### src/rtl/div_40by8_seq_pkg.sv
// Shared widths, FSM encoding and error constant for the 40/8 sequential divider.
package div_40by8_seq_pkg;

   localparam int NW = 40;
   localparam int DW = 8;
   localparam int QW = 32;

   typedef enum logic [1:0] {
      IDLE = 2'd0,
      CALC = 2'd1,
      DONE = 2'd2
   } state_e;

   localparam logic [QW-1:0] ERR_QUOT = 32'hFFFF_FFFF;

endpackage

### src/rtl/div_40by8_seq_step.sv
// One restoring-division step: shift in the next dividend bit, subtract divisor if it fits.
module div_40by8_seq_step
   import div_40by8_seq_pkg::*;
(
   input  logic [DW-1:0] pr,
   input  logic          bit_in,
   input  logic [DW-1:0] divisor,
   output logic [DW:0]   pr_next,
   output logic          qbit
);

   logic [DW:0] trial;

   assign trial = {pr, bit_in};

   always_comb begin
      pr_next = trial;
      qbit    = 1'b0;
      if (trial >= {1'b0, divisor}) begin
         pr_next = trial - {1'b0, divisor};
         qbit    = 1'b1;
      end
   end

endmodule

### src/rtl/div_40by8_seq.sv
// Sequential restoring divider, 40-bit dividend by 8-bit divisor, one quotient bit per clock.
module div_40by8_seq
   import div_40by8_seq_pkg::*;
(
   input  logic          clk,
   input  logic          rst,
   input  logic          start,
   input  logic [NW-1:0] dividend,
   input  logic [DW-1:0] divisor,
   output logic          busy,
   output logic          done,
   output logic [QW-1:0] quotient,
   output logic [DW-1:0] remainder,
   output logic          dbz,
   output logic          ovf,
   output logic [1:0]    dbg_state
);

   // Handshake: start is sampled on a rising edge only while busy=0 (IDLE or
   // DONE); done is a one-cycle pulse and results are held until the next accept.

   state_e        state, state_n;
   logic [5:0]    cnt, cnt_n;
   logic [QW-1:0] sh, sh_n;
   logic [DW:0]   pr, pr_n;
   logic [DW-1:0] dvs, dvs_n;
   logic          busy_n, done_n, dbz_n, ovf_n;
   logic [QW-1:0] quot_n;
   logic [DW-1:0] rem_n;

   logic [DW:0]   step_pr;
   logic          step_q;
   logic          pr_msb_unused;

   // The partial remainder stays below the divisor, so its top bit is always 0.
   assign pr_msb_unused = pr[DW];
   assign dbg_state     = state;

   div_40by8_seq_step u_step (
      .pr      (pr[DW-1:0]),
      .bit_in  (sh[QW-1]),
      .divisor (dvs),
      .pr_next (step_pr),
      .qbit    (step_q)
   );

   always_ff @(posedge clk or posedge rst) begin
      if (rst) begin
         state     <= IDLE;
         cnt       <= '0;
         sh        <= '0;
         pr        <= '0;
         dvs       <= '0;
         busy      <= 1'b0;
         done      <= 1'b0;
         dbz       <= 1'b0;
         ovf       <= 1'b0;
         quotient  <= '0;
         remainder <= '0;
      end else begin
         state     <= state_n;
         cnt       <= cnt_n;
         sh        <= sh_n;
         pr        <= pr_n;
         dvs       <= dvs_n;
         busy      <= busy_n;
         done      <= done_n;
         dbz       <= dbz_n;
         ovf       <= ovf_n;
         quotient  <= quot_n;
         remainder <= rem_n;
      end
   end

   always_comb begin
      state_n = state;
      cnt_n   = cnt;
      sh_n    = sh;
      pr_n    = pr;
      dvs_n   = dvs;
      busy_n  = busy;
      done_n  = 1'b0;
      dbz_n   = dbz;
      ovf_n   = ovf;
      quot_n  = quotient;
      rem_n   = remainder;

      case (state)
         IDLE, DONE: begin
            if (start) begin
               state_n = CALC;
               cnt_n   = '0;
               sh_n    = dividend[QW-1:0];
               pr_n    = {1'b0, dividend[NW-1:QW]};
               dvs_n   = divisor;
               busy_n  = 1'b1;
               quot_n  = '0;
               rem_n   = '0;
               dbz_n   = (divisor == '0);
               ovf_n   = (divisor != '0) && (dividend[NW-1:QW] >= divisor);
            end else begin
               state_n = IDLE;
            end
         end

         CALC: begin
            // An error spends exactly one cycle here without stepping, so its
            // done lands one clock after accept.
            if (dbz || ovf) begin
               state_n = DONE;
               busy_n  = 1'b0;
               done_n  = 1'b1;
               quot_n  = ERR_QUOT;
               rem_n   = dbz ? sh[DW-1:0] : '0;
            end else begin
               pr_n   = step_pr;
               sh_n   = {sh[QW-2:0], 1'b0};
               quot_n = {quotient[QW-2:0], step_q};
               cnt_n  = cnt + 6'd1;
               if (cnt == 6'd31) begin
                  state_n = DONE;
                  busy_n  = 1'b0;
                  done_n  = 1'b1;
                  rem_n   = step_pr[DW-1:0];
               end
            end
         end

         default: begin
            state_n = IDLE;
            busy_n  = 1'b0;
         end
      endcase
   end

endmodule

### config.mk
export PLATFORM = ihp-sg13g2
export DESIGN_NAME = div_40by8_seq
export DESIGN_NICKNAME = d
export VERILOG_FILES = /design/src/rtl/div_40by8_seq_pkg.sv /design/src/rtl/div_40by8_seq_step.sv /design/src/rtl/div_40by8_seq.sv
export SDC_FILE = /design/constraint.sdc
export NUM_CORES = 1
export LEC_CHECK = 0
export ABC_CLOCK_PERIOD_IN_PS = 2300
export BUFFER_PORTS_ARGS = -buffer_cell sg13g2_buf_4
export CORE_AREA = 20 20 149 152
export CTS_BUF_LIST = sg13g2_buf_16
export CTS_CLUSTER_SIZE = 8
export DETAILED_ROUTE_END_ITERATION = 12
export DIE_AREA = 0 0 169 172
export PLACE_DENSITY = 0.81
export SYNTH_ARGS = -nofsm -noshare
export SYNTH_HDL_FRONTEND = slang
export SYNTH_SLANG_ARGS = --single-unit
export TNS_END_PERCENT = 1
### constraint.sdc
create_clock -name clk -period 2.3 [get_ports clk]
set_input_delay 0.23 -clock clk [delete_from_list [all_inputs] [get_ports clk]]
set_output_delay 0.23 -clock clk [all_outputs]
set_load 0.05 [all_outputs]
==> results of run 1 <==
[cells in the final DEF (no fill, tap or decap), types with 7 or more instances in the layout]
| cell type | count |
|---|---|
| a22oi_1 | 41 |
| dfrbpq_1 | 100 |
| nor2b_1 | 11 |
| nor3_1 | 11 |
| buf_1 | 59 |
| inv_1 | 55 |
| buf_4 | 96 |
| and2_1 | 34 |
| nand2_1 | 89 |
| nand2b_1 | 17 |
| xnor2_1 | 9 |
| o21ai_1 | 72 |
| a21oi_1 | 46 |
| buf_16 | 17 |
| a21o_1 | 7 |
| nor2_1 | 11 |
[registers in the layout, indices dropped and copies added, names as in the netlist]
register   cells
sh            32
busy           1
remainder      8
done           1
dvs            8
pr             8
dbz            1
ovf            1
dbg_state      2
cnt            6
quotient      32
[cell type report]
cell class                 count  share of cell area
clock buffer                  17              0.0672
clock inverter                12             0.00569
inverter                      43              0.0204
multi-input combinational    391               0.322
sequential                   100               0.427
timing repair buffer         155               0.159
[power by group]
part | internal (uW) | switching (uW)
clock | 1080 | 518
combinational | 1250 | 2010
sequential | 3430 | 396
[cells by family after synthesis]
kind of cell	count (synthesis)	share of synthesized area
simple gates	200	0.187
compound gates	172	0.186
flops	100	0.538
buf+inv	82	0.0572
xor+xnor	13	0.0207
mux	6	0.0121
[critical path, cell delays in order (launching register included)]
cell and delay (ps):
dfrbpq_1 220, nor2b_1 240, and2_1 230, buf_1 190, buf_1 170, buf_1 180
buf_1 200, a22oi_1 120
[through the flow]
| stage | instance area, um2 | total power [uW] | setup slack, ps |
|---|---|---|---|
| 3_5_place_dp | 10600 | 7070 | 661 |
| 5_1_grt | 11500 | 9150 | 456 |
| 3_3_place_gp | 10600 | 6930 | 782 |
| 4_1_cts | 11500 | 8710 | 624 |
| 2_1_floorplan | 9110 | 6040 | 140 |
| 6_report | 11500 | 8690 | 602 |
[worst max-delay path by stage]
stage / endpoint / slack, ps / depth (start not counted)
2_1_floorplan: busy / 140 / 1
3_3_place_gp: sh[24] / 780 / 8
3_5_place_dp: quotient[20] / 660 / 7
4_1_cts: quotient[20] / 620 / 7
5_1_grt: quotient[20] / 460 / 7
6_report: quotient[23] / 600 / 7
[per-layer routing]
layer / track usage / up-vias
Metal1: - / 2309
Metal2: 0.228 / 2029
Metal3: 0.136 / 113
Metal4: 0 / 2
Metal5: 0 / -
==> flow_summary.json, run 1 <==
{
  "outcome": "finished with violations",
  "violations": "fanout limit",
  "yosysSeqAreaShare": 0.538,
  "p_per_area_nw_per_um2": 757,
  "routed_wl_um": 18300,
  "grt_pass1_vias": 4484,
  "ys_types": 29,
  "drv_slew": 0,
  "dr.first_iter.drc_count": 285,
  "crit_start": "dbg_state[0]",
  "grt_max_degree": 17,
  "grt_pass1_wl_um": 29300,
  "drc_errors": 0,
  "end_kind": "flip-flop",
  "synth_fp_nets": 624,
  "synthTopCellsByArea": "dfrbpq_1 54%, o21ai_1 7.2%, nand2_1 7.1%",
  "clk_latency_ps": 220,
  "start_kind": "flip-flop",
  "multi_input_area_um2": 3690,
  "critPathKind": "flip-flop to flip-flop",
  "firstDrtPassIters": 5,
  "cts_buffers": 17,
  "ff_latch_area_um2": 4900,
  "synth_top_area_frac": 0.538,
  "wl_metal3_um": 8250,
  "hold_slack_ps": 187,
  "finClkSkew_ps": 7.94,
  "n_fill_cell": 734,
  "tapCellCount": 0,
  "rrSetupSlack_ps": 600,
  "vias": 4453,
  "grt_overflow_total": 0,
  "synth.largest_area_cell": "dfrbpq_1",
  "vdd_ir_drop_max_v": 0.0159,
  "drt-vias-per-instance": 6.20,
  "ctsResizeCount": 0,
  "cp_data_arrival_time_ps": 1780,
  "rows": 34,
  "ys_seq_elements": 100,
  "dp_cells": 689,
  "ant_nets": 0,
  "setup_viol": 0,
  "cts-root-buf": "buf_16",
  "synth_common_cells": "100 x dfrbpq_1, 89 x nand2_1, 72 x o21ai_1, 46 x a21oi_1, 43 x inv_1",
  "die-area_um2": 29100,
  "top_layer": "Metal5",
  "grt_usage": 0.0879,
  "synthCells": 573,
  "post_layout_nonfiller_instances": 718,
  "syn_area_per_cell_um2": 15.9,
  "die_h_um": 172,
  "nets": 759,
  "cts_hold_buf": 0,
  "reg2reg_depth": 7,
  "core_um2": 16500,
  "worst_pin_slew_ps": 312,
  "dp_hpwl_um": 14200,
  "die_w_um": 169,
  "hold_start": "divisor[3]",
  "cp_data_required_time_ps": 2380,
  "min_delay_path_depth": 3,
  "htree_levels": 4,
  "path_max_fanout": 8,
  "hold_class": "input pin to flip-flop",
  "synthesis.area_um2": 9110,
  "postCtsSetupRepairBufs": 0,
  "drv_fanout": 1,
  "rsz0062_at_grt": "false",
  "clock.fmax_ghz": 0.589,
  "tns_ps": 0,
  "max-clock-path-buffers": 2,
  "wl_metal2_um": 9440,
  "holdPathEnd": "dvs[3]",
  "avgRoutedWirePerCell_um": 25.5,
  "area_growth_pct": 26.0,
  "period_needed_ps": 1700,
  "yosysMostFrequentCell": "dfrbpq_1",
  "clkSlewWorstSetupHoldPaths_ps": 30,
  "gp_congestion": 0.530,
  "finalHoldViolCount": 0,
  "worstReg2RegEnd": "quotient[23]",
  "synth_flop_cell": "dfrbpq_1",
  "cts.sink_count": 100,
  "portBuffers": 96,
  "post-route-util": 0.695,
  "cts_tree": "built",
  "pin_count": 97,
  "fin_crit_sh": 0.738,
  "initial_core_util": 0.551,
  "leakage_uw": 0.411,
  "antenna_found_initial": 0,
  "yosysWarningCount": 1,
  "drive_above_1_share": 0.167,
  "diodes": 0,
  "wl_metal4_um": 636,
  "maxCapViolations": 0,
  "r2r_start": "dbg_state[0]",
  "maxSlewHeadroom": 0.876
}
(Power assumes the default switching activity.)
==> run 2: changes to the inputs <==
Settings changed: ABC_AREA from default to 1, ABC_CLOCK_PERIOD_IN_PS 2300 to 1600, PLACE_DENSITY 0.81 to 0.8.
Clock period 2.3 ns to 1.6 ns, I/O delays scaled along.
==> flow_summary.json, run 2 <==
{
  "htree_levels": 4,
  "reg_top3": "quotient: 32 flops, sh: 32 flops",
  "max-clock-path-buffers": 2,
  "cp_data_arrival_time_ps": 1610,
  "synthesis.area_um2": 9050,
  "diodes": 0,
  "pin_count": 97,
  "cpMostUsedCell": "nand2_2",
  "die_w_um": 169,
  "antenna_found_initial": 0,
  "fin_crit_sh": 0.953,
  "die_h_um": 172,
  "post-route-util": 0.709,
  "layout_common_cells": "129 x o21ai_1, 98 x dfrbpq_1, 98 x buf_4, 87 x inv_1, 75 x buf_1",
  "leakage_uw": 0.395,
  "die-area_um2": 29100,
  "ant_nets": 0,
  "start_kind": "flip-flop",
  "total_power_uw": 13200,
  "grt_overflow_total": 0,
  "ys_seq_elements": 100,
  "gp_congestion": 0.528,
  "dr.first_iter.drc_count": 197,
  "wl_metal3_um": 8060,
  "p_per_area_nw_per_um2": 1130,
  "worst_pin_slew_ps": 243,
  "drv_slew": 0,
  "synthCells": 594,
  "crit_path_end": "remainder[6]",
  "rrSetupSlack_ps": 80,
  "critPathKind": "flip-flop to flip-flop",
  "synth_flop_cell": "dfrbpq_1",
  "rsz0062_at_grt": "true",
  "outcome": "finished with violations",
  "cts_tree": "built",
  "rows": 34,
  "vdd_ir_drop_max_v": 0.0152,
  "grt_pass1_wl_um": 29600,
  "drt-vias-per-instance": 5.91,
  "avgRoutedWirePerCell_um": 24.1,
  "yosysMostFrequentCell": "o21ai_1",
  "nets": 813,
  "end_kind": "flip-flop",
  "violations": "fanout limit",
  "path_cells": "nor2_2 > o21ai_1 > nand2_2 > nand2_2 > nand2_2 > nand2_2 > nand2_2 > nand2_2 > nand2_2 > nand3_1 > nand3_1 > nand2_2 > buf_8 > inv_4 > nand2_1 > nand3_1 > a21oi_1",
  "drv_fanout": 1,
  "drc_errors": 0,
  "reg2reg_depth": 17,
  "tapCellCount": 0,
  "clock.fmax_ghz": 0.656,
  "core_um2": 16500,
  "grt_pass1_vias": 4661,
  "finalHoldViolCount": 0,
  "synth_fp_nets": 645,
  "grt_usage": 0.0882,
  "syn_area_per_cell_um2": 15.2,
  "clkSlewWorstSetupHoldPaths_ps": 30,
  "dp_hpwl_um": 14200,
  "wl_metal2_um": 10000,
  "path_delay_family": "simple AND/OR/NAND/NOR gates",
  "placed_cell_area_um2": 10800,
  "crit_slowest_cell": "dfrbpq_2",
  "cts-root-buf": "buf_16",
  "area_growth_pct": 29.5,
  "path_max_fanout": 4,
  "grt_max_degree": 17,
  "setup_viol": 0,
  "clk_latency_ps": 210,
  "final_common_cell": "o21ai_1",
  "synthTopCellsByArea": "dfrbpq_1 54%, o21ai_1 13%, nand2_1 5.5%",
  "cpPeakStageDelay_ps": 200,
  "worstReg2RegEnd": "remainder[6]",
  "cp_data_required_time_ps": 1690,
  "synth_common_cells": "129 x o21ai_1, 100 x dfrbpq_1, 76 x inv_1, 68 x nand2_1, 43 x nor2_1",
  "drive_above_1_share": 0.202,
  "worstSetupPathDepth": 17,
  "yosysSeqAreaShare": 0.541,
  "vias": 4560,
  "finClkSkew_ps": 7.32,
  "hold_class": "input pin to flip-flop",
  "cts_buffers": 17,
  "initial_core_util": 0.547,
  "maxCapViolations": 0,
  "wl_metal4_um": 473,
  "r2r_start": "pr[0]",
  "firstDrtPassIters": 5,
  "portBuffers": 96,
  "worstPathBufferInverterCount": 2,
  "synth.largest_area_cell": "dfrbpq_1",
  "yosysWarningCount": 1,
  "ys_types": 24,
  "synth_top_area_frac": 0.541,
  "routed_wl_um": 18600,
  "postLayoutCellArea_um2": 11700,
  "crit_start": "pr[0]",
  "cts.sink_count": 100,
  "maxSlewHeadroom": 0.903,
  "period_needed_ps": 1520
}
## run 2: logic make-up (layout without fill, tap and decap cells)
kind of cell,Yosys count,count (layout),share of synthesized area
DFF,100,100,0.541
AOI/OAI and AO/OA,181,181,0.187
xor gates and xnor gates,12,12,0.0193
buffers and inverters,110,288,0.0766
and+or+nand+nor,191,191,0.175
## run 2: layer usage
metal	part of all wire	GRT usage	up-vias
Metal3	0.43	0.133	100
Metal5	0	0	-
Metal4	0.025	0.00145	0
Metal1	-	-	2364
Metal2	0.54	0.231	2096
## run 2: power breakdown
group | total, uW | switching [uW] | internal (uW)
registers | 5590 | 524 | 5070
clock network | 2310 | 752 | 1560
logic | 5300 | 3320 | 1980
total | 13200 | 4590 | 8600
## run 2: layout make-up
cell class                      count  area (um2)
Fill cell                         755        4820
Multi-Input combinational cell    384        3470
Clock buffer                       17         771
Sequential cell                   100        4900
Clock inverter                     12        65.3
Timing Repair Buffer              180        2060
Inverter                           79         448
## run 2: worst min path at each step
stage,startpoint,end,slack (ps),depth (start not counted)
2_1_floorplan,divisor[0],dvs[0],260,2
3_3_place_gp,sh[17],sh[17],280,2
3_5_place_dp,sh[11],sh[11],280,2
4_1_cts,divisor[3],dvs[3],100,3
5_1_grt,divisor[1],dvs[1],110,3
6_report,divisor[3],dvs[3],110,3
## run 2: worst min-delay path, delay by kind of cell
family	cells	cell delay, ps
buffers and inverters	1	60
AOI/OAI and AO/OA	1	40
and+or+nand+nor	1	40
## run 2: metrics by stage
stage | setup WS [ps] | setup TNS [ps] | hold slack, ps | std cells
finish | 75.3 | 0 | 111 | 772
detailed placement | 8.70 | 0 | 279 | 736
floorplan | 164 | 0 | 259 | 594
global route | -71.0 | -285 | 113 | 772
global placement | 109 | 0 | 275 | 736
CTS | 35.1 | 0 | 101 | 765
## run 2: timing repair
item	CTS	global route
setup buffers	0	7
pin swaps	0	4
hold buffers	0	0
gates cloned	0	0
gates resized for setup	1	5
endpoints found under the setup margin	2	15
==> run 3: changes to the inputs <==
Settings changed: ABC_CLOCK_PERIOD_IN_PS 1600 to 1500.
Clock period 1.6 ns to 1.5 ns, I/O delays scaled along.
==> flow_summary.json, run 3 (same netlist as run 2, synthesis figures left out) <==
{
  "fin_crit_sh": 0.981,
  "p_clk_frac": 0.173,
  "end_kind": "flip-flop",
  "start_kind": "flip-flop",
  "cp_data_arrival_time_ps": 1550,
  "critPathKind": "flip-flop to flip-flop",
  "max-clock-path-buffers": 2,
  "die_w_um": 169,
  "swShare": 0.345,
  "wl_metal4_um": 603,
  "firstDrtPassIters": 4,
  "outcome": "finished with violations",
  "grt_usage": 0.0846,
  "hold_class": "input pin to flip-flop",
  "cp_data_required_time_ps": 1580,
  "reg_top3": "quotient: 32 flops, sh: 32 flops",
  "finClkSkew_ps": 5.79,
  "nets": 813,
  "avgRoutedWirePerCell_um": 23.8,
  "p_switching_uw": 4880,
  "core_um2": 16500,
  "routed_wl_um": 18400,
  "htree_levels": 4,
  "dp_hpwl_um": 14200,
  "initial_core_util": 0.547,
  "finalHoldViolCount": 0,
  "min_delay_path_depth": 3,
  "drv_fanout": 1,
  "rrSetupSlack_ps": 30,
  "die-area_um2": 29100,
  "post_layout_nonfiller_instances": 772,
  "hold_start": "divisor[6]",
  "drive_above_1_share": 0.212,
  "grt_pass1_wl_um": 28300,
  "layout_common_cells": "129 x o21ai_1, 102 x buf_4, 98 x dfrbpq_1, 87 x inv_1, 68 x nand2_1",
  "worst_slack_ps": 29.2,
  "worst_pin_slew_ps": 241,
  "area_growth_pct": 30.1,
  "vias": 4495,
  "vdd_ir_drop_max_v": 0.0216,
  "clock.fmax_ghz": 0.680,
  "diodes": 0,
  "cts_tree": "built",
  "rows": 34,
  "rsz0062_at_grt": "true",
  "p_per_area_nw_per_um2": 1200,
  "final_common_cell": "o21ai_1",
  "antenna_found_initial": 0,
  "cts_buffers": 17,
  "p_comb_frac": 0.407,
  "pin_count": 97,
  "tapCellCount": 0,
  "maxCapViolations": 0,
  "drv_slew": 0,
  "n_fill_cell": 757,
  "drc_errors": 0,
  "pre_cts_ws_ps": -8.12,
  "path_max_fanout": 7,
  "leakage_uw": 0.393,
  "gp_congestion": 0.526,
  "crit_start": "dvs[0]",
  "power.share.sequential": 0.420,
  "wl_metal2_um": 9780,
  "clkSlewWorstSetupHoldPaths_ps": 30,
  "ant_nets": 0,
  "cts-root-buf": "buf_16",
  "reg2reg_depth": 17,
  "setup_viol": 0,
  "internal_power_uw": 9280,
  "period_needed_ps": 1470,
  "maxSlewHeadroom": 0.904,
  "dr.first_iter.drc_count": 272,
  "violations": "fanout limit",
  "grt_max_degree": 17,
  "portBuffers": 96,
  "die_h_um": 172,
  "grt_pass1_vias": 4550,
  "grt_overflow_total": 0,
  "cts.sink_count": 100,
  "wl_metal3_um": 7980,
  "r2r_start": "dvs[0]",
  "drt-vias-per-instance": 5.82,
  "dp_cells": 735,
  "clk_latency_ps": 210
}
## run 3: changes by cell type in the layout (fill, tap and decap cells not counted)
cell    change
nor3_2      -1
buf_1       -9
nor3_1      +1
buf_4       +4
buf_2       +3
buf_8       +2
## run 3: layout make-up
cell class / count / area (um2) / share of cell area
Multi-Input combinational cell: 384 / 3460 / 0.294
Clock inverter: 12 / 65.3 / 0.00555
Clock buffer: 17 / 771 / 0.0655
Sequential cell: 100 / 4900 / 0.416
Timing Repair Buffer: 180 / 2130 / 0.181
Inverter: 79 / 448 / 0.0381
## run 3: power groups by stage
stage | Sequential (uW) | Combinational [uW] | Clock, uW
global placement | 5940 | 5430 | 0
CTS | 5960 | 5660 | 2490
detailed placement | 5980 | 5590 | 0
floorplan | 6740 | 2890 | 0
finish | 5960 | 5760 | 2450
global route | 6050 | 6270 | 2570
## run 3: through the flow
step                setup TNS (ps)  hold WS, ps   util  instance area [um2]  power [uW]
finish                           0          110  0.712                11800       14200
CTS                              0         93.9  0.709                11700       14100
floorplan                        0          249      -                 9050        9630
global route                  -890         95.0  0.712                11800       14900
global placement                 0          275  0.657                10900       11400
detailed placement           -8.12          281  0.657                10900       11600
## run 3: routing by layer
metal	share of wire	global-route usage
Metal5	0.00060	0
Metal4	0.033	0
Metal2	0.53	0.220
Metal3	0.43	0.130
## run 3: path summary, 6_finish.rpt
check | end
setup reg to reg | remainder[0]
setup / recovery | remainder[0]
hold reg to reg | sh[26]
hold / removal | dvs[6]
max in group asynchronous | remainder[2]
min in group asynchronous | sh[27]
## run 3: repair_timing
action / 4_1_cts / 5_1_grt
pin swaps: 1 / 7
hold buffers: 0 / 0
setup endpoints to repair: 4 / 17
setup buffers: 1 / 7
gates cloned: 0 / 0
gates resized for setup: 1 / 3
## run 3: critical path, stage by stage, from the launching register on
cell and delay [ps]:
dfrbpq_2 200, inv_4 30, nor2_2 80, o21ai_1 100
nand2_2 50, nand2_2 50, nand2_2 40, nand2_2 50
nand2_2 30, nand2_2 60, nand2_2 40, nand3_1 90
nand3_1 80, buf_2 120, nand3_1 90, nand2_2 60
nand3_1 90, a21oi_1 90
